Note: the PDK is modified. The flow below ran on IHP SG13G2 with a modified .lib file, in which the cells' delays, pin capacitances and power were randomly rescaled. The results are therefore not those of the original IHP SG13G2. The other PDK files (.lef, .gds, wire RC) are unchanged.

$ cat config.mk
export PLATFORM = ihp-sg13g2
export DESIGN_NAME = branch_compare_seq_flat
export DESIGN_NICKNAME = d
export VERILOG_FILES = /design/src/rtl/branch_compare_seq_if.sv /design/src/rtl/branch_compare_seq.sv /design/src/flat_wrapper.sv
export SDC_FILE = /design/constraint.sdc
export NUM_CORES = 1
export LEC_CHECK = 0
export BUFFER_PORTS_ARGS = -buffer_cell sg13g2_buf_2
export CORE_UTILIZATION = 47
export DETAILED_ROUTE_END_ITERATION = 10
export LIB_FILES = /design/modified/sg13g2_stdcell_typ_1p20V_25C.lib
export PLACE_DENSITY = 0.74
export SKIP_LAST_GASP = 1
export SLEW_MARGIN = 10
export SYNTH_ARGS = -nofsm -noshare
export SYNTH_HDL_FRONTEND = slang
export SYNTH_SLANG_ARGS = --single-unit
$ cat constraint.sdc
create_clock -name clk -period 1.67 [get_ports clk]
set_input_delay 0.167 -clock clk [delete_from_list [all_inputs] [get_ports clk]]
set_output_delay 0.167 -clock clk [all_outputs]
set_load 0.01 [all_outputs]
$ cat src/rtl/branch_compare_seq_if.sv
// Handshake and operand bus for branch_compare_seq.
// master: the requester/consumer side; slave: the comparator itself.
interface branch_compare_seq_if #(
    parameter int WIDTH = 32
);
    logic             in_valid;
    logic             in_ready;
    logic [WIDTH-1:0] rs1;
    logic [WIDTH-1:0] rs2;
    logic [2:0]       funct3;
    logic             flush;
    logic             out_valid;
    logic             out_ready;
    logic             BrEq;
    logic             BrLT;
    logic             br_taken;
    logic             br_err;

    modport master (
        output in_valid, rs1, rs2, funct3, flush, out_ready,
        input  in_ready, out_valid, BrEq, BrLT, br_taken, br_err
    );

    modport slave (
        input  in_valid, rs1, rs2, funct3, flush, out_ready,
        output in_ready, out_valid, BrEq, BrLT, br_taken, br_err
    );
endinterface

$ cat src/rtl/branch_compare_seq.sv
// Multi-cycle branch comparator: compares rs1/rs2 CHUNK bits per cycle,
// MSB chunk first, and decodes the RV32I branch funct3 into br_taken.
//
// Optional feature macro: BRCMP_EARLY_EXIT_EN
//   defined   - the first differing chunk ends the compare (latency 1..NCHUNK)
//   undefined - every compare walks all NCHUNK chunks (constant latency);
//               the first difference is held in a sticky flag so the final
//               result matches the early-exit build.
//
// state | meaning
// IDLE  | waiting for a request, in_ready high
// CMP   | walking chunks from idx = NCHUNK-1 down to 0
// DONE  | result held on the outputs until out_ready or flush
module branch_compare_seq #(
    parameter int WIDTH = 32,
    parameter int CHUNK = 8
) (
    input logic                 clk,
    input logic                 rst_n,
    branch_compare_seq_if.slave bus
);
    localparam int NCHUNK = WIDTH / CHUNK;
    localparam int IDXW   = (NCHUNK > 1) ? $clog2(NCHUNK) : 1;
    localparam logic [IDXW-1:0] IDX_TOP = IDXW'(NCHUNK - 1);

    if ((WIDTH % CHUNK) != 0) begin : gChunkCheck
        $error("branch_compare_seq: WIDTH must be a multiple of CHUNK");
    end

    typedef enum logic [1:0] {
        IDLE = 2'd0,
        CMP  = 2'd1,
        DONE = 2'd2
    } stateT;

    stateT            state, stateNext;
    logic [IDXW-1:0]  idx, idxNext;
    logic [WIDTH-1:0] rs1Q, rs2Q;
    logic [2:0]       funct3Q;
    logic             load;
    logic             brEqQ, brEqNext;
    logic             brLtQ, brLtNext;
    logic             takenQ, takenNext;
    logic             errQ, errNext;
`ifndef BRCMP_EARLY_EXIT_EN
    logic             decidedQ, decidedNext;
    logic             ltStickyQ, ltStickyNext;
`endif

    logic [CHUNK-1:0] chunk1, chunk2;
    logic             signedSel, chunkDiff, chunkLt;
    logic             finish, resEq, resLt;

    assign chunk1    = rs1Q[int'(idx)*CHUNK +: CHUNK];
    assign chunk2    = rs2Q[int'(idx)*CHUNK +: CHUNK];
    // Only the top chunk carries the sign; lower chunks are plain magnitude.
    assign signedSel = (idx == IDX_TOP) && !funct3Q[1];
    assign chunkDiff = (chunk1 != chunk2);
    assign chunkLt   = signedSel ? ($signed(chunk1) < $signed(chunk2))
                                 : (chunk1 < chunk2);

    function automatic logic takenOf(input logic [2:0] f3, input logic eq, input logic lt);
        case (f3)
            3'b000:         takenOf = eq;
            3'b001:         takenOf = !eq;
            3'b100, 3'b110: takenOf = lt;
            3'b101, 3'b111: takenOf = !lt;
            default:        takenOf = 1'b0;
        endcase
    endfunction

    assign bus.in_ready  = (state == IDLE);
    assign bus.out_valid = (state == DONE);
    assign bus.BrEq      = brEqQ;
    assign bus.BrLT      = brLtQ;
    assign bus.br_taken  = takenQ;
    assign bus.br_err    = errQ;

    // Next-state, chunk walk and result computation.
    always_comb begin
        stateNext = state;
        idxNext   = idx;
        load      = 1'b0;
        finish    = 1'b0;
        resEq     = 1'b0;
        resLt     = 1'b0;
        brEqNext  = brEqQ;
        brLtNext  = brLtQ;
        takenNext = takenQ;
        errNext   = errQ;
`ifndef BRCMP_EARLY_EXIT_EN
        decidedNext  = decidedQ;
        ltStickyNext = ltStickyQ;
`endif
        case (state)
            IDLE: begin
                if (bus.in_valid) begin
                    load      = 1'b1;
                    idxNext   = IDX_TOP;
                    stateNext = CMP;
`ifndef BRCMP_EARLY_EXIT_EN
                    decidedNext  = 1'b0;
                    ltStickyNext = 1'b0;
`endif
                end
            end
            CMP: begin
                if (bus.flush) begin
                    stateNext = IDLE;
                end else begin
`ifdef BRCMP_EARLY_EXIT_EN
                    if (chunkDiff) begin
                        finish = 1'b1;
                        resEq  = 1'b0;
                        resLt  = chunkLt;
                    end else if (idx == '0) begin
                        finish = 1'b1;
                        resEq  = 1'b1;
                        resLt  = 1'b0;
                    end else begin
                        idxNext = idx - 1'b1;
                    end
`else
                    if (!decidedQ && chunkDiff) begin
                        decidedNext  = 1'b1;
                        ltStickyNext = chunkLt;
                    end
                    if (idx == '0) begin
                        finish = 1'b1;
                        resEq  = !(decidedQ || chunkDiff);
                        resLt  = decidedQ ? ltStickyQ : (chunkDiff && chunkLt);
                    end else begin
                        idxNext = idx - 1'b1;
                    end
`endif
                    if (finish) begin
                        stateNext = DONE;
                        brEqNext  = resEq;
                        brLtNext  = resLt;
                        takenNext = takenOf(funct3Q, resEq, resLt);
                        errNext   = (funct3Q[2:1] == 2'b01);
                    end
                end
            end
            DONE: begin
                if (bus.flush || bus.out_ready) begin
                    stateNext = IDLE;
                end
            end
            default: stateNext = IDLE;
        endcase
    end

    // State, chunk index and result registers.
    always_ff @(posedge clk or negedge rst_n) begin
        if (!rst_n) begin
            state   <= IDLE;
            idx     <= IDX_TOP;
            brEqQ   <= 1'b0;
            brLtQ   <= 1'b0;
            takenQ  <= 1'b0;
            errQ    <= 1'b0;
`ifndef BRCMP_EARLY_EXIT_EN
            decidedQ  <= 1'b0;
            ltStickyQ <= 1'b0;
`endif
        end else begin
            state   <= stateNext;
            idx     <= idxNext;
            brEqQ   <= brEqNext;
            brLtQ   <= brLtNext;
            takenQ  <= takenNext;
            errQ    <= errNext;
`ifndef BRCMP_EARLY_EXIT_EN
            decidedQ  <= decidedNext;
            ltStickyQ <= ltStickyNext;
`endif
        end
    end

    // Operand capture on accept.
    always_ff @(posedge clk or negedge rst_n) begin
        if (!rst_n) begin
            rs1Q    <= '0;
            rs2Q    <= '0;
            funct3Q <= '0;
        end else if (load) begin
            rs1Q    <= bus.rs1;
            rs2Q    <= bus.rs2;
            funct3Q <= bus.funct3;
        end
    end
endmodule

$ cat src/flat_wrapper.sv
// flat-port wrapper written by rule: the top's interface ports become plain ports
module branch_compare_seq_flat 
#(
    parameter int WIDTH = 32,
    parameter int CHUNK = 8
)
  (clk, rst_n, bus_in_valid, bus_rs1, bus_rs2, bus_funct3, bus_flush, bus_out_ready, bus_in_ready, bus_out_valid, bus_BrEq, bus_BrLT, bus_br_taken, bus_br_err);
  branch_compare_seq_if #(.WIDTH(WIDTH)) bus_i ();
  input logic clk;
  input logic rst_n;
  input wire logic [$bits(bus_i.in_valid)-1:0] bus_in_valid;
  input wire logic [$bits(bus_i.rs1)-1:0] bus_rs1;
  input wire logic [$bits(bus_i.rs2)-1:0] bus_rs2;
  input wire logic [$bits(bus_i.funct3)-1:0] bus_funct3;
  input wire logic [$bits(bus_i.flush)-1:0] bus_flush;
  input wire logic [$bits(bus_i.out_ready)-1:0] bus_out_ready;
  output wire logic [$bits(bus_i.in_ready)-1:0] bus_in_ready;
  output wire logic [$bits(bus_i.out_valid)-1:0] bus_out_valid;
  output wire logic [$bits(bus_i.BrEq)-1:0] bus_BrEq;
  output wire logic [$bits(bus_i.BrLT)-1:0] bus_BrLT;
  output wire logic [$bits(bus_i.br_taken)-1:0] bus_br_taken;
  output wire logic [$bits(bus_i.br_err)-1:0] bus_br_err;
  assign bus_i.in_valid = bus_in_valid;
  assign bus_i.rs1 = bus_rs1;
  assign bus_i.rs2 = bus_rs2;
  assign bus_i.funct3 = bus_funct3;
  assign bus_i.flush = bus_flush;
  assign bus_i.out_ready = bus_out_ready;
  assign bus_in_ready = bus_i.in_ready;
  assign bus_out_valid = bus_i.out_valid;
  assign bus_BrEq = bus_i.BrEq;
  assign bus_BrLT = bus_i.BrLT;
  assign bus_br_taken = bus_i.br_taken;
  assign bus_br_err = bus_i.br_err;
  branch_compare_seq #(.WIDTH(WIDTH), .CHUNK(CHUNK)) u_core (.clk(clk), .rst_n(rst_n), .bus(bus_i));
endmodule
$ cat ihp-sg13g2_excerpts/config.mk
# Some lines of ihp-sg13g2/config.mk
# A value set with ?= is a default, which the design's own settings replace.
export DONT_USE_CELLS += \
sg13g2_lgcp_1 \
sg13g2_sighold \
sg13g2_slgcp_1 \
sg13g2_dfrbp_2
export CORE_MARGIN ?= 17.5
export PLACE_DENSITY ?= 0.65
export MIN_ROUTING_LAYER    ?= Metal2
export MAX_ROUTING_LAYER    ?= Metal5
$ cat ihp-sg13g2_excerpts/tech.lef
# Some lines of ihp-sg13g2/lef/sg13g2_tech.lef
LAYER Metal1
  TYPE ROUTING ;
  DIRECTION HORIZONTAL ;
  PITCH 0.42 ;
  WIDTH 0.16 ;
END Metal1
LAYER Metal2
  TYPE ROUTING ;
  DIRECTION VERTICAL ;
  PITCH 0.48 ;
  WIDTH 0.20 ;
END Metal2
LAYER Metal3
  TYPE ROUTING ;
  DIRECTION HORIZONTAL ;
  PITCH 0.42 ;
  WIDTH 0.20 ;
END Metal3
LAYER Metal4
  TYPE ROUTING ;
  DIRECTION VERTICAL ;
  PITCH 0.48 ;
  WIDTH 0.20 ;
END Metal4
LAYER Metal5
  TYPE ROUTING ;
  DIRECTION HORIZONTAL ;
  PITCH 0.42 ;
  WIDTH 0.20 ;
END Metal5
# Some lines of ihp-sg13g2/lef/sg13g2_stdcell.lef
SITE CoreSite
  CLASS CORE ;
  SIZE 0.48 BY 3.78 ;
END CoreSite
$ cat ihp-sg13g2_excerpts/setRC.tcl
# Some lines of ihp-sg13g2/setRC.tcl
# kohm/um and pF/um, for estimates until the routed wires are extracted.
set_layer_rc -layer Metal2 -resistance 2.53519E-03 -capacitance 1.69121E-04
set_layer_rc -layer Metal3 -resistance 1.54329E-03 -capacitance 1.82832E-04
set_layer_rc -layer Metal4 -resistance 6.31424E-04 -capacitance 1.66454E-04
set_layer_rc -layer Metal5 -resistance 6.84051E-04 -capacitance 8.57431E-05
set_wire_rc -signal -resistance 2.07259E-03 -capacitance 1.73072E-04
set_wire_rc -clock -resistance 2.48603E-03 -capacitance 1.44812E-04
$ cat ihp-sg13g2_excerpts/modified/cells.lib
/* modified .lib: these are not the original PDK's values */
/* Excerpt of the modified library that the flow read. Cells: for some kinds of gate, the type with
   the most total area after synthesis (run 1). Some cells of the worst setup path after synthesis
   (run 1) are included. Delay tables are given for some arcs of that path, cut to the rows and
   columns near its slews and loads. Of an arc's conditions, only those that set its delay on the
   path are kept. The other tables are samples, cut to their first index points. Other cells,
   attributes and tables are omitted. */
/* /design/modified/sg13g2_stdcell_typ_1p20V_25C.lib (modified) */
library (sg13g2_stdcell_typ_1p20V_25C) {
  delay_model : table_lookup;
  capacitive_load_unit (1,pf);
  leakage_power_unit : "1pW";
  time_unit : "1ns";
  voltage_unit : "1V";
  nom_voltage : 1.2;
  power_lut_template (POWER_7x7ds1) {
    variable_1 : input_transition_time;
    variable_2 : total_output_net_capacitance;
  }
  lu_table_template (TIMING_DELAY_7x7ds1) {
    variable_1 : input_net_transition;
    variable_2 : total_output_net_capacitance;
  }
  power_lut_template (passive_POWER_7x1ds1) {
    variable_1 : input_transition_time;
  }
  cell (sg13g2_a21oi_1) {
    area : 9.072;
    cell_leakage_power : 75.5548;
    pin (Y) {
      direction : "output";
      function : "!((A1*A2)+B1)";
      max_capacitance : 0.3;
      timing () {
        related_pin : "A2";
        timing_sense : negative_unate;
        timing_type : combinational;
        cell_rise (TIMING_DELAY_7x7ds1) {
          index_1 ("0.0186, 0.0966");
          index_2 ("0.001, 0.0234, 0.039");
          values ( \
            "0.0818688, 0.277812, 0.412429", \
            "0.123856, 0.327259, 0.462086" \
          );
        }
      }
    }
    pin (A1) {
      direction : "input";
      capacitance : 0.00415921;
    }
    pin (A2) {
      direction : "input";
      capacitance : 0.0042083;
    }
    pin (B1) {
      direction : "input";
      capacitance : 0.00397204;
    }
  }
  cell (sg13g2_and4_1) {
    area : 14.5152;
    cell_leakage_power : 100.26;
    pin (X) {
      direction : "output";
      function : "(A*B*C*D)";
      max_capacitance : 0.3;
      timing () {
        related_pin : "A";
        timing_sense : positive_unate;
        timing_type : combinational;
        cell_rise (TIMING_DELAY_7x7ds1) {
          index_1 ("0.0186, 0.0966");
          index_2 ("0.001, 0.0234, 0.039");
          values ( \
            "0.134264, 0.232047, 0.285817", \
            "0.169755, 0.268347, 0.322022" \
          );
        }
      }
    }
    pin (A) {
      direction : "input";
      capacitance : 0.00270154;
    }
    pin (B) {
      direction : "input";
      capacitance : 0.0028452;
    }
    pin (C) {
      direction : "input";
      capacitance : 0.00283996;
    }
    pin (D) {
      direction : "input";
      capacitance : 0.00284903;
    }
  }
  cell (sg13g2_buf_16) {
    area : 45.36;
    cell_leakage_power : 872.796;
    pin (X) {
      direction : "output";
      function : "A";
      max_capacitance : 4.8;
      timing () {
        related_pin : "A";
        timing_sense : positive_unate;
        timing_type : combinational;
        cell_rise (TIMING_DELAY_7x7ds1) {
          index_1 ("0.0186, 0.0966");
          index_2 ("0.001, 0.3744");
          values ( \
            "0.0632456, 0.146834", \
            "0.105779, 0.190717" \
          );
        }
      }
    }
    pin (A) {
      direction : "input";
      capacitance : 0.0201189;
    }
  }
  cell (sg13g2_dfrbpq_1) {
    area : 48.9888;
    cell_leakage_power : 290.994;
    pin (Q) {
      direction : "output";
      function : "IQ";
      max_capacitance : 0.3;
      timing () {
        related_pin : "CLK";
        timing_sense : non_unate;
        timing_type : rising_edge;
        cell_rise (TIMING_DELAY_7x7ds1) {
          index_1 ("0.0186, 0.0966");
          index_2 ("0.001, 0.0234");
          values ( \
            "0.139118, 0.197185", \
            "0.172556, 0.231135" \
          );
        }
      }
    }
    pin (CLK) {
      direction : "input";
      capacitance : 0.00268659;
      internal_power () {
        rise_power (passive_POWER_7x1ds1) {
          index_1 ("0.0186, 0.0966, 0.174");
          values ( \
            "0.00850604, 0.00820859, 0.00822891" \
          );
        }
      }
    }
    pin (D) {
      direction : "input";
      capacitance : 0.00137703;
    }
    pin (RESET_B) {
      direction : "input";
      capacitance : 0.00493406;
    }
    ff (IQ,IQN) {
      clear : "RESET_B'";
      clocked_on : "CLK";
      next_state : "D";
    }
  }
  cell (sg13g2_inv_1) {
    area : 5.4432;
    cell_leakage_power : 41.5821;
    pin (Y) {
      direction : "output";
      function : "!(A)";
      max_capacitance : 0.3;
      timing () {
        related_pin : "A";
        timing_sense : negative_unate;
        timing_type : combinational;
        cell_rise (TIMING_DELAY_7x7ds1) {
          index_1 ("0.0186, 0.0966");
          index_2 ("0.001, 0.0234, 0.039");
          values ( \
            "0.0261172, 0.107819, 0.162734", \
            "0.0505884, 0.161771, 0.218874" \
          );
        }
      }
    }
    pin (A) {
      direction : "input";
      capacitance : 0.0031542;
    }
  }
  cell (sg13g2_mux2_1) {
    area : 18.144;
    cell_leakage_power : 128.096;
    pin (X) {
      direction : "output";
      function : "(!S*A0)+(S*A1)";
      max_capacitance : 0.3;
      internal_power () {
        related_pin : "S";
        rise_power (POWER_7x7ds1) {
          index_1 ("0.0186, 0.0966, 0.174");
          index_2 ("0.001, 0.0234, 0.039");
          values ( \
            "0.00744295, 0.00775504, 0.00777759", \
            "0.00736805, 0.00766432, 0.00771221", \
            "0.00734247, 0.00758068, 0.00763119" \
          );
        }
      }
    }
    pin (A0) {
      direction : "input";
      capacitance : 0.00367033;
    }
    pin (A1) {
      direction : "input";
      capacitance : 0.00380769;
    }
    pin (S) {
      direction : "input";
      capacitance : 0.00666641;
    }
  }
  cell (sg13g2_mux4_1) {
    area : 38.1024;
    pin (X) {
      direction : "output";
      function : "(A0*(!S0*!S1))+(A1*(S0*!S1))+(A2*(!S0*S1))+(A3*(S0*S1))";
      max_capacitance : 0.3;
      timing () {
        related_pin : "S0";
        timing_sense : negative_unate;
        timing_type : combinational;
        when : "(A2 * !A3 * S1)";
        cell_fall (TIMING_DELAY_7x7ds1) {
          index_1 ("0.0186, 0.0966");
          index_2 ("0.001, 0.0234");
          values ( \
            "0.185093, 0.26199", \
            "0.222707, 0.299469" \
          );
        }
      }
    }
    pin (A0) {
      direction : "input";
      capacitance : 0.00367277;
    }
    pin (A1) {
      direction : "input";
      capacitance : 0.00364286;
    }
    pin (A2) {
      direction : "input";
      capacitance : 0.00367099;
    }
    pin (A3) {
      direction : "input";
      capacitance : 0.00375251;
    }
    pin (S0) {
      direction : "input";
      capacitance : 0.0108884;
    }
    pin (S1) {
      direction : "input";
      capacitance : 0.00662383;
    }
  }
  cell (sg13g2_nand2b_1) {
    area : 9.072;
    cell_leakage_power : 73.3123;
    pin (Y) {
      direction : "output";
      function : "!(!A_N*B)";
      max_capacitance : 0.3;
      timing () {
        related_pin : "A_N";
        timing_sense : positive_unate;
        timing_type : combinational;
        cell_rise (TIMING_DELAY_7x7ds1) {
          index_1 ("0.0186, 0.0966, 0.174");
          index_2 ("0.001, 0.0234");
          values ( \
            "0.0526108, 0.118739", \
            "0.0862955, 0.153", \
            "0.10754, 0.174854" \
          );
        }
      }
    }
    pin (A_N) {
      direction : "input";
      capacitance : 0.00282515;
    }
    pin (B) {
      direction : "input";
      capacitance : 0.00381197;
    }
  }
  cell (sg13g2_nor2_1) {
    area : 7.2576;
    cell_leakage_power : 87.0697;
    pin (Y) {
      direction : "output";
      function : "!(A+B)";
      max_capacitance : 0.3;
      internal_power () {
        related_pin : "B";
        rise_power (POWER_7x7ds1) {
          index_1 ("0.0186, 0.0966, 0.174");
          index_2 ("0.001, 0.0234");
          values ( \
            "0.00128822, 0.00152917", \
            "0.00124011, 0.00138309", \
            "0.00132898, 0.00137033" \
          );
        }
      }
    }
    pin (A) {
      direction : "input";
      capacitance : 0.00304068;
    }
    pin (B) {
      direction : "input";
      capacitance : 0.00291906;
    }
  }
  cell (sg13g2_nor2b_2) {
    area : 12.7008;
    pin (Y) {
      direction : "output";
      function : "!(A+!B_N)";
      max_capacitance : 0.6;
      timing () {
        related_pin : "B_N";
        timing_sense : positive_unate;
        timing_type : combinational;
        cell_fall (TIMING_DELAY_7x7ds1) {
          index_1 ("0.0186, 0.0966");
          index_2 ("0.001, 0.0468");
          values ( \
            "0.0679481, 0.125884", \
            "0.103635, 0.162588" \
          );
        }
      }
    }
    pin (A) {
      direction : "input";
      capacitance : 0.00567165;
    }
    pin (B_N) {
      direction : "input";
      capacitance : 0.00268047;
    }
  }
  cell (sg13g2_o21ai_1) {
    area : 9.072;
    cell_leakage_power : 92.4472;
    pin (Y) {
      direction : "output";
      function : "!((A1+A2)*B1)";
      max_capacitance : 0.3;
      timing () {
        related_pin : "A2";
        timing_sense : negative_unate;
        timing_type : combinational;
        cell_fall (TIMING_DELAY_7x7ds1) {
          index_1 ("0.0186, 0.0966");
          index_2 ("0.001, 0.0234");
          values ( \
            "0.0522988, 0.177785", \
            "0.0832122, 0.224426" \
          );
        }
      }
    }
    pin (A1) {
      direction : "input";
      capacitance : 0.00465274;
    }
    pin (A2) {
      direction : "input";
      capacitance : 0.00461003;
    }
    pin (B1) {
      direction : "input";
      capacitance : 0.00442929;
    }
  }
  cell (sg13g2_or4_1) {
    area : 14.5152;
    cell_leakage_power : 83.153;
    pin (X) {
      direction : "output";
      function : "(A+B+C+D)";
      max_capacitance : 0.3;
      timing () {
        related_pin : "A";
        timing_sense : positive_unate;
        timing_type : combinational;
        cell_rise (TIMING_DELAY_7x7ds1) {
          index_1 ("0.0186, 0.0966, 0.174");
          index_2 ("0.001, 0.0234, 0.039");
          values ( \
            "0.0560665, 0.113869, 0.150542", \
            "0.0918229, 0.149498, 0.186184", \
            "0.116531, 0.175231, 0.211784" \
          );
        }
      }
    }
    pin (A) {
      direction : "input";
      capacitance : 0.0034936;
    }
    pin (B) {
      direction : "input";
      capacitance : 0.00337115;
    }
    pin (C) {
      direction : "input";
      capacitance : 0.00332693;
    }
    pin (D) {
      direction : "input";
      capacitance : 0.00321609;
    }
  }
  cell (sg13g2_xor2_1) {
    area : 14.5152;
    cell_leakage_power : 103.498;
    pin (X) {
      direction : "output";
      function : "(A^B)";
      max_capacitance : 0.3;
      timing () {
        related_pin : "A";
        timing_sense : non_unate;
        timing_type : combinational;
        cell_rise (TIMING_DELAY_7x7ds1) {
          index_1 ("0.0186, 0.0966");
          index_2 ("0.001, 0.0234");
          values ( \
            "0.0640116, 0.207827", \
            "0.0952002, 0.243906" \
          );
        }
      }
    }
    pin (A) {
      direction : "input";
      capacitance : 0.00568782;
    }
    pin (B) {
      direction : "input";
      capacitance : 0.00508425;
    }
  }
}
Results with the modified .lib:
* The excerpt's cells in the synthesized netlist (run 1)
** Cells by type
- dfrbpq_1 :: number 77, area 3772.1 µm²
- mux2_1 :: number 70, area 1270.1 µm²
- mux4_1 :: number 16, area 609.6 µm²
- nor2_1 :: number 17, area 123.4 µm²
- a21oi_1 :: number 10, area 90.7 µm²
- buf_16 :: number 2, area 90.7 µm²
- nand2b_1 :: number 10, area 90.7 µm²
- xor2_1 :: number 4, area 58.1 µm²
- o21ai_1 :: number 6, area 54.4 µm²
- inv_1 :: number 5, area 27.2 µm²
- nor2b_2 :: number 2, area 25.4 µm²
- and4_1 :: number 1, area 14.5 µm²
- or4_1 :: number 1, area 14.5 µm²
- other types (12) :: number 39, area 372.0 µm²
- all cells :: number 260, area 6613.5 µm²

* Worst setup path after synthesis (run 1), arc by arc
No wires, ideal clock.
** Start of the path
- Path type :: reg2reg
- Clock arrival at the launching flip-flop :: 0.0000 ns
** Arc by arc
- dfrbpq_1 :: arc CLK->Q, edge in and out rise->rise, slew at the input 0.0000 ns, fanout 1, output load 0.0205 pF, arc delay 0.1815 ns
- buf_16 :: arc A->X, edge in and out rise->rise, slew at the input 0.0817 ns, fanout 5, output load 0.0697 pF, arc delay 0.1132 ns
- buf_16 :: arc A->X, edge in and out rise->rise, slew at the input 0.0381 ns, fanout 10, output load 0.1298 pF, arc delay 0.1028 ns
- mux4_1 :: arc S0->X, edge in and out rise->fall, slew at the input 0.0525 ns, fanout 2, output load 0.0055 pF, arc delay 0.2168 ns
- nor2b_2 :: arc B_N->Y, edge in and out fall->fall, slew at the input 0.0438 ns, fanout 2, output load 0.0086 pF, arc delay 0.0892 ns
- nor3_2 :: arc B->Y, edge in and out fall->rise, slew at the input 0.0308 ns, fanout 2, output load 0.0082 pF, arc delay 0.0978 ns
- a21oi_1 :: arc A2->Y, edge in and out rise->fall, slew at the input 0.0857 ns, fanout 1, output load 0.0041 pF, arc delay 0.1229 ns
- a221oi_1 :: arc A2->Y, edge in and out fall->rise, slew at the input 0.0760 ns, fanout 4, output load 0.0115 pF, arc delay 0.3502 ns
- nor2b_1 :: arc B_N->Y, edge in and out rise->rise, slew at the input 0.3155 ns, fanout 1, output load 0.0049 pF, arc delay 0.1724 ns
- o21ai_1 :: arc A2->Y, edge in and out rise->fall, slew at the input 0.0638 ns, fanout 1, output load 0.0041 pF, arc delay 0.0891 ns
- a21oi_1 :: arc A2->Y, edge in and out fall->rise, slew at the input 0.0660 ns, fanout 1, output load 0.0014 pF, arc delay 0.1107 ns
** End of the path
- Data arrival time :: 1.6467 ns
- Data required time :: 1.5522 ns
- Slack :: -0.0945 ns

Results with the modified .lib:
==> impl_results.md, run 1 <==
- Setup Viol. Count Final: 3
- Worst-case headroom to the max-slew limit: 0.898
- IO Port Bufs: 77
- Post-layout net count: 537
- Initial core utilization: 0.478
- Layout fillers: 603
- Initial DRC Count: 124
- TritonCTS buffer count: 17
- Maximum clock frequency: 553 MHz
- Largest vdd supply drop: 6290 uV
- Net count after synthesis: 332
- Insertion delay of the later-clocked pin in the worst-skew pair: 410 ps
- Smallest setup slack after layout: -137 ps
- Violations in the final reports: max-fanout violations, negative setup slack
- Routed length on Metal3: 5.11 mm
- Post-DP HPWL: 9.27 mm
- Pin count of the biggest net entering global routing: 17
- Placeable core region: 13800 um^2
- Metal2 Wirelength: 7.31 mm
- Class of the most critical setup path: reg -> reg
- Number of detailed-route iterations in the first pass: 4
- Cell Rows: 31
- Combined area of all synthesized cells: 6610 um^2
- CP max FO: 6
- Root buffer cell: sg13g2_buf_4
- Total negative slack for setup checks: -251 ps
- Num Clock Sinks: 77
- CTS tree: done
- Worst-Margin Slew: 255 ps
- Utilization after layout: 0.673
- Startpoint Class: flop
- Clock period minus final worst setup slack: 1810 ps
- WP data required: 1960 ps
- Setup skew after layout: 3.97 ps
- Depth of the CTS H-tree: 4
- Number of antenna-violating nets in the routed design: 0
- Synth warnings: 1
- Metal4 layer wire length in the routed design: 196 um
- Mean instance size in the synthesized netlist: 25.4 um^2
- Unrepaired setup endpoints after global routing: true
- Hold violation total from the final report: 0
- Drc violations: 0
- Hold Crit Class: in -> reg
- Overall via count from detail_route: 2679
- Die Y-Extent: 154 um
- Detailed Route WL: 12.6 mm
- Final Max Tran Viols: 0
- Number of max-fanout violations in the final report: 1
- Number of well-tap cells placed: 0
- Cells along the critical path: buf_8, mux4_1, nand2b_1, o21ai_1, a21o_1, a221oi_1, buf_2, nor2b_2, o21ai_1, a21oi_1
- Initial antenna violation count: 0
- Status: finished with violations
- R2R Setup Slk: -140 ps
- CP endpoint kind: flop
- Biggest cell delay along the critical path: 250 ps
- Maximum clock path buffer count: 2
- Total of flip-flops plus latches after synthesis: 77
- Cell with the largest stage delay on the worst path: sg13g2_mux4_1
- First-pass GRT wire length: 20.0 mm
- Routed length per instance: 26.4 um
- Pwr/cell area: 621 nW/um^2
- Global placement routability congestion: 0.523
- Via density: 5.60
- Overflow left after global routing: 0
- Max capacitance violation total: 0
- Top-level I/O count: 78
- Die width: 154 um
- Post-synth cell types: 25
- Synthesized netlist cell count: 260
- Floorplan die area: 23600 um^2
- Share of the yosys chip area belonging to registers: 0.570
- Leak: 234 nW
- Signal arrival time at the worst endpoint: 2100 ps
- Crit path top cell by count: sg13g2_o21ai_1
- Diodes inserted: 0
- Growth of design area from synthesis to finish: 40.9%
- Clock edge transition at the registers on the reported setup and hold paths: 40 ps
- GRT Resource Usage Total: 0.0762
- Share of the clock period used by the worst path after layout: 1.08
- Fraction of layout cells with a size suffix above 1: 0.262
- Via count of the first global-routing pass: 2958
layout by cell type (no fill, tap or decap), drive strengths merged:
| cell | Yosys | routed |
|---|---|---|
| a21o | 1 | 1 |
| a21oi | 10 | 10 |
| a221oi | 1 | 1 |
| and4 | 1 | 1 |
| buf | 14 | 162 |
| dfrbpq | 77 | 77 |
| dlygate4sd3 | 0 | 70 |
| inv | 5 | 5 |
| mux2 | 70 | 70 |
| mux4 | 16 | 16 |
| nand2 | 7 | 7 |
| nand2b | 10 | 10 |
| nand3b | 1 | 1 |
| nand4 | 3 | 3 |
| nor2 | 17 | 17 |
| nor2b | 11 | 11 |
| nor3 | 4 | 4 |
| nor4 | 1 | 1 |
| o21ai | 6 | 6 |
| or4 | 1 | 1 |
| xor2 | 4 | 4 |
cell usage after synthesis:
cell	instances	area share
sg13g2_mux4_1	16	0.092
sg13g2_nor3_2	2	0.0049
sg13g2_nor2b_2	2	0.0038
sg13g2_nand2b_1	10	0.014
sg13g2_nand2_1	7	0.0077
sg13g2_buf_8	1	0.0036
sg13g2_nor2_1	17	0.019
sg13g2_o21ai_1	6	0.0082
sg13g2_xor2_1	4	0.0088
sg13g2_and4_1	1	0.0022
sg13g2_nor3_1	2	0.0027
sg13g2_nor4_1	1	0.0016
sg13g2_dfrbpq_1	77	0.57
sg13g2_nor2b_1	9	0.012
sg13g2_mux2_1	70	0.19
sg13g2_or4_1	1	0.0022
sg13g2_a21o_1	1	0.0019
sg13g2_a21oi_1	10	0.014
sg13g2_inv_1	5	0.0041
sg13g2_nand3b_1	1	0.0019
sg13g2_buf_16	2	0.014
sg13g2_a221oi_1	1	0.0022
sg13g2_buf_1	10	0.011
sg13g2_buf_2	1	0.0014
sg13g2_nand4_1	3	0.0049
sequential cells by signal, indices dropped and copies added, names as in the netlist:
signal	cells
u_core.rs1Q	32
u_core.rs2Q	32
u_core.funct3Q	3
u_core.idx	2
u_core.state	2
u_core.bus.BrEq	1
u_core.bus.BrLT	1
u_core.bus.br_err	1
u_core.bus.br_taken	1
u_core.decidedQ	1
u_core.ltStickyQ	1
through the flow:
step	hold WS, ps	setup slack, ps	instances	power, mW	area [um^2]
after floorplan	226	-33.7	260	4.03	6620
after global placement	282	-90.8	375	4.48	7640
after detailed placement	285	-134	375	4.54	7640
after CTS	15.8	-132	478	5.81	9310
after global routing	7.16	-245	478	6.12	9320
final	34.9	-137	478	5.78	9320
routing by layer:
metal | vias to the layer above | track usage | share of wire
Metal1 | 1446 | - | -
Metal2 | 1198 | 0.201 | 0.58
Metal5 | - | 0 | 0.0017
Metal4 | 2 | 0.000778 | 0.016
Metal3 | 33 | 0.114 | 0.40
logic make-up (layout without fill, tap and decap cells):
group	Yosys count	in the layout	synth area share
and+or+nand+nor	56	56	0.0768
buffers and inverters	19	237	0.0337
AOI/OAI and AO/OA	18	18	0.0261
DFF	77	77	0.570
xor gates and xnor gates	4	4	0.00878
muxes	86	86	0.284
power breakdown:
| group | internal [mW] | switching, mW |
|---|---|---|
| registers | 2.53 | 0.304 |
| clock network | 0.622 | 0.508 |
| logic | 0.981 | 0.833 |
worst paths after layout:
path,start,endpoint,depth (start not counted)
max,u_core.idx[0],u_core.bus.br_taken,10
min,bus_in_valid,u_core.state[0],4
max reg2reg,u_core.idx[0],u_core.bus.br_taken,10
min reg2reg,u_core.bus.BrEq,u_core.bus.BrEq,1
max in group asynchronous,rst_n,u_core.rs2Q[30],4
min in group asynchronous,rst_n,u_core.rs1Q[20],2
timing repair:
| action | CTS | global route |
|---|---|---|
| setup buffers | 1 | 0 |
| endpoints found under the hold margin | 72 | 0 |
| hold buffers | 70 | 0 |
| endpoints found under the setup margin | 1 | 4 |
| pin swaps | 5 | 3 |
| resized for setup | 3 | 1 |
cell type report:
class	instances	area, um^2	area share
sequential	77	3770	0.405
multi-input combinational	164	2640	0.283
clock buffer	32	501	0.0538
inverter	5	27.2	0.00292
timing repair buffer	200	2380	0.255
worst max-delay path, delay by kind of cell, from the launching register on:
family / cells / cell delay [ps]
flip-flops: 1 / 210
AO/OA/AOI/OAI: 5 / 750
multiplexers: 1 / 250
AND/OR/NAND/NOR: 2 / 210
buffers and inverters: 2 / 270
Note: power is estimated with default switching activity, not from simulation.
==> inputs of run 2 (changes only) <==
--- a/config.mk
+++ b/config.mk
@@ -8,6 +8,7 @@
 export BUFFER_PORTS_ARGS = -buffer_cell sg13g2_buf_2
 export CORE_UTILIZATION = 47
 export DETAILED_ROUTE_END_ITERATION = 10
+export GPL_ROUTABILITY_DRIVEN = 0
 export LIB_FILES = /design/modified/sg13g2_stdcell_typ_1p20V_25C.lib
 export PLACE_DENSITY = 0.74
 export SKIP_LAST_GASP = 1
==> constraint.sdc (replaced) <==
create_clock -name clk -period 1.55 [get_ports clk]
set_input_delay 0.155 -clock clk [delete_from_list [all_inputs] [get_ports clk]]
set_output_delay 0.155 -clock clk [all_outputs]
set_load 0.01 [all_outputs]
Results with the modified .lib:
==> run 2 against run 1 <==
Against the previous run:
- the run still ends with max-fanout violations, negative setup slack unresolved
- sequential power rose by 7.4%
- die area did not move
- register-to-register slack got worse by 140 ps
- worst hold slack improved by 260 ps
- critical path depth did not move
- utilization rose by 0.052 points
- first-iteration DRC count fell by 4.0%
- non-clock buffer count rose by 6
- via count rose by 0.93%
- critical endpoint unchanged
- clock power rose by 9%
- routed wire length rose by 0.92%
- design area barely moved
==> impl_results.md, run 2 (synthesis results as in run 1) <==
- Overall via count from detail_route: 2704 (+0.93%)
- Share of the clock period used by the worst path after layout: 1.18 (+0.0962)
- Total negative slack for setup checks: -708 ps (-457 ps)
- Floorplan die area: 23600 um^2 (unchanged)
- Setup Viol. Count Final: 4 (+1)
- Maximum clock frequency: 548 MHz (-1.1%)
- Drc violations: 0 (unchanged)
- Post-DP HPWL: 9.48 mm (+2.3%)
- Unrepaired setup endpoints after global routing: true
- Fraction of layout cells with a size suffix above 1: 0.252 (-0.00944)
- Violations in the final reports: max-fanout violations, negative setup slack
- Die width: 154 um (unchanged)
- Detailed Route WL: 12.8 mm (+0.92%)
- Clock period minus final worst setup slack: 1830 ps (+19.3 ps)
- Depth of the CTS H-tree: 4 (unchanged)
- Utilization after layout: 0.674 (about the same)
- Worst setup path startpoint: u_core.idx[0]
- Startpoint Class: flop
- Max capacitance violation total: 0 (unchanged)
- Initial core utilization: 0.478 (unchanged)
- Number of max-fanout violations in the final report: 1 (unchanged)
- Status: finished with violations
- Worst-case headroom to the max-slew limit: 0.879 (-0.0188)
- Insertion delay of the later-clocked pin in the worst-skew pair: 410 ps (about the same)
- Growth of design area from synthesis to finish: 41.0% (about the same)
- Count of buffer and inverter cells on the critical path: 2 (unchanged)
- Largest vdd supply drop: 18500 uV (+190%)
- Clock edge transition at the registers on the reported setup and hold paths: 40 ps (about the same)
- Num Clock Sinks: 77 (unchanged)
- Initial antenna violation count: 0 (unchanged)
- Hold wc startpoint: u_core.bus.BrEq
- Post-placement cell area: 7610 um^2 (-0.45%)
- GRT Resource Usage Total: 0.0751 (-0.00118)
- Maximum clock path buffer count: 2 (unchanged)
- Placeable core region: 13800 um^2 (unchanged)
- Overflow left after global routing: 0 (unchanged)
- Routed length per instance: 26.4 um (-0.33%)
- Number of well-tap cells placed: 0 (unchanged)
- Hold Crit Class: reg -> reg
- Top-level I/O count: 78 (unchanged)
- Biggest cell delay along the critical path: 330 ps (+80 ps)
- Diodes inserted: 0 (unchanged)
- Worst-Margin Slew: 302 ps (+47.2 ps)
- Cells along the critical path: buf_8, mux4_1, xor2_1, buf_1, or4_1, nor2_1, a221oi_1, nor2b_1, o21ai_1, a21oi_1
- Leading cell type in the layout, fill and taps excluded: sg13g2_buf_2
- CP max FO: 5 (-1)
- CTS tree: done
- Cell family contributing the most delay on the critical path: compound AO/OA/AOI/OAI gates
- Class of the most critical setup path: reg -> reg
- Post-layout net count: 543 (+1.1%)
- Layout fillers: 603 (unchanged)
- Initial DRC Count: 119 (-4.0%)
- Pwr/cell area: 668 nW/um^2 (+7.6%)
- First-pass GRT wire length: 19.7 mm (-1.4%)
- CP endpoint kind: flop
- Root buffer cell: sg13g2_buf_4
- Via density: 5.59 (-0.32%)
- Smallest setup slack after layout: -276 ps (-139 ps)
- Cell with the largest stage delay on the worst path: sg13g2_a221oi_1
- Via count of the first global-routing pass: 2980 (+0.74%)
- Reg2reg start: u_core.idx[0]
- Leak: 232 nW (-0.68%)
- Die Y-Extent: 154 um (unchanged)
- IO Port Bufs: 77 (unchanged)
- Design Area, Final: 9320 um^2 (about the same)
- Number of detailed-route iterations in the first pass: 4 (unchanged)
- WP data required: 1850 ps (-110 ps)
- Hold violation total from the final report: 0 (unchanged)
- Largest regs: u_core.rs1Q: 32 flops, u_core.rs2Q: 32 flops, u_core.funct3Q: 3 flops
- Commonest non-fill, non-tap cells in the layout: sg13g2_buf_2, sg13g2_dfrbpq_1, sg13g2_dlygate4sd3_1
- Pin count of the biggest net entering global routing: 17 (unchanged)
- Number of antenna-violating nets in the routed design: 0 (unchanged)
- Setup skew after layout: 10.4 ps (+6.47 ps)
- Final Max Tran Viols: 0 (unchanged)
- Signal arrival time at the worst endpoint: 2130 ps (+30 ps)
- TritonCTS buffer count: 17 (unchanged)
- Cell Rows: 31 (unchanged)
run 2: changes by cell type in the layout (fill, tap and decap cells not counted), sizes merged:
cell	change
buf	+5
dlygate4sd3	+1
run 2: area by class of cell:
class / count / area, um^2 / share of cell area
clock buffers: 32 / 501 / 0.0537
repair buffers: 206 / 2380 / 0.255
flip-flops and latches: 77 / 3770 / 0.405
inverters: 5 / 27.2 / 0.00292
multi-input cells: 164 / 2640 / 0.283
run 2: worst paths after layout:
kind	depth (start not counted)	endpoint	slack, ps
max in group asynchronous	4	u_core.rs2Q[14]	550
setup / recovery	10	u_core.bus.br_taken	-280
hold / removal	1	u_core.bus.BrEq	290
min in group asynchronous	2	u_core.rs1Q[6]	420
setup reg to reg	10	u_core.bus.br_taken	-280
hold reg to reg	1	u_core.bus.BrEq	290
run 2: repair_timing:
action	CTS	global route
hold buffers	71	0
endpoints found under the hold margin	71	0
setup buffers	1	1
setup endpoints to repair	4	6
gates resized for setup	5	4
pin swaps	3	3
run 2: worst reg2reg max path, delay by kind of cell, from the launching register on:
kind | cells | stage delay, ps
simple gates | 3 | 280
compound gates | 3 | 550
flops | 1 | 210
xor+xnor | 1 | 180
mux | 1 | 260
buf+inv | 2 | 250
run 2: power by group:
part	switching [mW]	internal, mW
Combinational	0.909	1.04
Clock	0.563	0.671
Sequential	0.317	2.73
Total	1.79	4.44
run 2: routing by layer:
layer	up-vias	GRT usage	wire length, um
Metal1	1453	-	-
Metal2	1211	0.197	7410
Metal4	0	0.00447	281
Metal3	40	0.110	5060
Metal5	-	0	0
run 2: through the flow:
step	setup WS, ps	cells	power [mW]	hold slack, ps
2_1_floorplan	-154	260	4.34	214
3_3_place_gp	-219	379	4.78	283
3_5_place_dp	-268	379	4.85	284
4_1_cts	-282	483	6.22	297
5_1_grt	-394	484	6.56	302
6_report	-276	484	6.23	292
==> inputs of run 3 (changes only) <==
--- a/config.mk
+++ b/config.mk
@@ -10,7 +10,7 @@
 export DETAILED_ROUTE_END_ITERATION = 10
 export GPL_ROUTABILITY_DRIVEN = 0
 export LIB_FILES = /design/modified/sg13g2_stdcell_typ_1p20V_25C.lib
-export PLACE_DENSITY = 0.74
+export PLACE_DENSITY = 0.71
 export SKIP_LAST_GASP = 1
 export SLEW_MARGIN = 10
 export SYNTH_ARGS = -nofsm -noshare
==> constraint.sdc (replaced) <==
create_clock -name clk -period 2.2 [get_ports clk]
set_input_delay 0.22 -clock clk [delete_from_list [all_inputs] [get_ports clk]]
set_output_delay 0.22 -clock clk [all_outputs]
set_load 0.005 [all_outputs]
Results with the modified .lib:
==> run 3 against run 2 <==
Against the previous run:
- the run ends with max-fanout violations unresolved
- clock skew down 6.9 ps
- critical path depth unchanged
- die area did not move
- critical path type unchanged
- largest cell class unchanged
- largest power group unchanged
==> impl_results.md, run 3 (synthesis results as in run 1) <==
- Setup Viol. Count Final: 0 (-4)
- Maximum clock frequency: 489 MHz (-11%)
- Maximum clock path buffer count: 2 (unchanged)
- Setup skew after layout: 3.58 ps (-6.86 ps)
- Count of buffer and inverter cells on the critical path: 2 (unchanged)
- Largest vdd supply drop: 6570 uV (-64%)
- Cell family contributing the most delay on the critical path: simple AND/OR/NAND/NOR gates
- Worst-case headroom to the max-slew limit: 0.785 (-0.0944)
- Biggest cell delay along the critical path: 310 ps (-20 ps)
- Total Power: 4.22 mW (-32%)
- Fraction of layout cells with a size suffix above 1: 0.252 (-0.000396)
- Pwr/cell area: 468 nW/um^2 (-30%)
- Post-layout net count: 520 (-4.2%)
- Violations in the final reports: max-fanout violations
- Growth of design area from synthesis to finish: 36.3%
- Total negative slack for setup checks: 0 ps (+708 ps)
- Detailed Route WL: 12.3 mm (-3.7%)
- Root buffer cell: sg13g2_buf_4
- Unrepaired setup endpoints after global routing: false
- Hold Crit Class: in -> reg
- IO Port Bufs: 77 (unchanged)
- Final Max Tran Viols: 0 (unchanged)
- Non-filler instance count after layout: 449 (-7.2%)
- CP endpoint kind: flop
- Cells along the critical path: buf_2, mux4_1, xor2_1, nor4_1, nand4_1, buf_2, nor3_2, xor2_1, a21oi_1, a21oi_1
- Number of well-tap cells placed: 0 (unchanged)
- First-pass GRT wire length: 19.0 mm (-3.9%)
- Initial DRC Count: 114 (-4.2%)
- Initial antenna violation count: 0 (unchanged)
- Via density: 5.84 (+4.5%)
- WP data required: 2500 ps (+650 ps)
- Metal2 Wirelength: 6.72 mm (-9.3%)
- # resized after CTS: 0 (-5)
- Leak: 243 nW (+4.8%)
- Placeable core region: 13800 um^2 (unchanged)
- CTS tree: done
- Floorplan die area: 23600 um^2 (unchanged)
- Max capacitance violation total: 0 (unchanged)
- Via count of the first global-routing pass: 2905 (-2.5%)
- Status: finished with violations
- Cell Rows: 31 (unchanged)
- Inst Count DP: 359 (-5.3%)
- Post-DP HPWL: 8.91 mm (-6.1%)
- Class of the most critical setup path: reg -> reg
- Routed length on Metal3: 5.39 mm (+6.5%)
- Worst hold slack across all endpoints: 12.1 ps (-280 ps)
- Number of antenna-violating nets in the routed design: 0 (unchanged)
- Overall via count from detail_route: 2621 (-3.1%)
- Pin count of the biggest net entering global routing: 17 (unchanged)
- Initial core utilization: 0.478 (unchanged)
- Signal arrival time at the worst endpoint: 2340 ps (+210 ps)
- Worst-Margin Slew: 539 ps (+237 ps)
- Num Clock Sinks: 77 (unchanged)
- Diodes inserted: 0 (unchanged)
- TritonCTS buffer count: 17 (unchanged)
- Overflow left after global routing: 0 (unchanged)
- Drc violations: 0 (unchanged)
- Die Y-Extent: 154 um (unchanged)
- Routed length per instance: 27.4 um (+3.8%)
- Largest regs: u_core.rs1Q: 32 flops, u_core.rs2Q: 32 flops, u_core.funct3Q: 3 flops
- Depth of the CTS H-tree: 4 (unchanged)
- Startpoint Class: flop
- Clock edge transition at the registers on the reported setup and hold paths: 40 ps (about the same)
- Insertion delay of the later-clocked pin in the worst-skew pair: 410 ps (about the same)
- CP max FO: 8 (+3)
- Clock period minus final worst setup slack: 2040 ps (+219 ps)
- Layout fillers: 617 (+2.3%)
- Utilization after layout: 0.651 (-0.0223)
- Hold violation total from the final report: 0 (unchanged)
- Commonest non-fill, non-tap cells in the layout: sg13g2_buf_2, sg13g2_dfrbpq_1, sg13g2_mux2_1
- Number of max-fanout violations in the final report: 1 (unchanged)
- GRT Resource Usage Total: 0.0727 (-0.00236)
- Die width: 154 um (unchanged)
- Share of the clock period used by the worst path after layout: 0.929 (-0.249)
- Leading cell type in the layout, fill and taps excluded: sg13g2_buf_2
- Number of detailed-route iterations in the first pass: 4 (unchanged)
- Cell with the largest stage delay on the worst path: sg13g2_dfrbpq_1
- Metal4 layer wire length in the routed design: 170 um (-40%)
- Top-level I/O count: 78 (unchanged)
run 3: cell count changes in the layout (fill, tap and decap cells not counted), moves of 2 or more:
cell | before | now
sg13g2_nor2b_2 | 4 | 2
sg13g2_buf_2 | 89 | 84
sg13g2_buf_1 | 54 | 28
sg13g2_nor2b_1 | 7 | 9
sg13g2_buf_8 | 19 | 21
sg13g2_dlygate4sd3_1 | 71 | 66
run 3: worst reg2reg max path: cells and delay by family (launching register included):
family	cells	stage delay, ps
AND/OR/NAND/NOR	3	440
XOR/XNOR	2	310
buffers and inverters	2	420
AO/OA/AOI/OAI	2	230
flip-flops	1	310
multiplexers	1	220
run 3: report_power, final:
group	internal [mW]	switching [mW]
Sequential	1.92	0.213
Combinational	0.695	0.587
Clock	0.427	0.372
Total	3.04	1.17
run 3: stage by stage:
| stage | setup slack [ps] | cell area, um^2 |
|---|---|---|
| after detailed placement | 168 | 7490 |
| after CTS | 130 | 8750 |
| final | 155 | 9010 |
| after floorplan | 435 | 6610 |
| after global placement | 183 | 7490 |
| after global routing | 12.2 | 9010 |
run 3: layout make-up:
type / instances / area, um^2 / area share
Sequential cell: 77 / 3770 / 0.418
Multi-Input combinational cell: 164 / 2620 / 0.290
Timing Repair Buffer: 183 / 2180 / 0.242
Clock buffer: 20 / 414 / 0.0459
Inverter: 5 / 27.2 / 0.00302
run 3: timing repair:
action | in CTS | in global routing
hold buffers | 52 | 14
hold endpoints to repair | 52 | 14
setup endpoints to repair | 0 | 1
setup buffers | 0 | 4
run 3: layer usage:
| metal | vias up | part of all wire | track usage |
|---|---|---|---|
| Metal4 | 0 | 0.014 | 0 |
| Metal5 | - | 0 | 0 |
| Metal3 | 35 | 0.44 | 0.112 |
| Metal1 | 1394 | - | - |
| Metal2 | 1192 | 0.55 | 0.188 |
run 3: worst paths after layout:
check                      depth (start not counted)  slack (ps)       startpoint             endpoint
setup / recovery                                  10         160    u_core.idx[1]  u_core.bus.br_taken
min in group asynchronous                          1          70            rst_n      u_core.rs2Q[31]
max in group asynchronous                          4        1470            rst_n      u_core.rs1Q[28]
hold reg to reg                                    1         290  u_core.rs1Q[30]      u_core.rs1Q[30]
hold / removal                                     2          10       bus_rs2[4]       u_core.rs2Q[4]
setup reg to reg                                  10         160    u_core.idx[1]  u_core.bus.br_taken
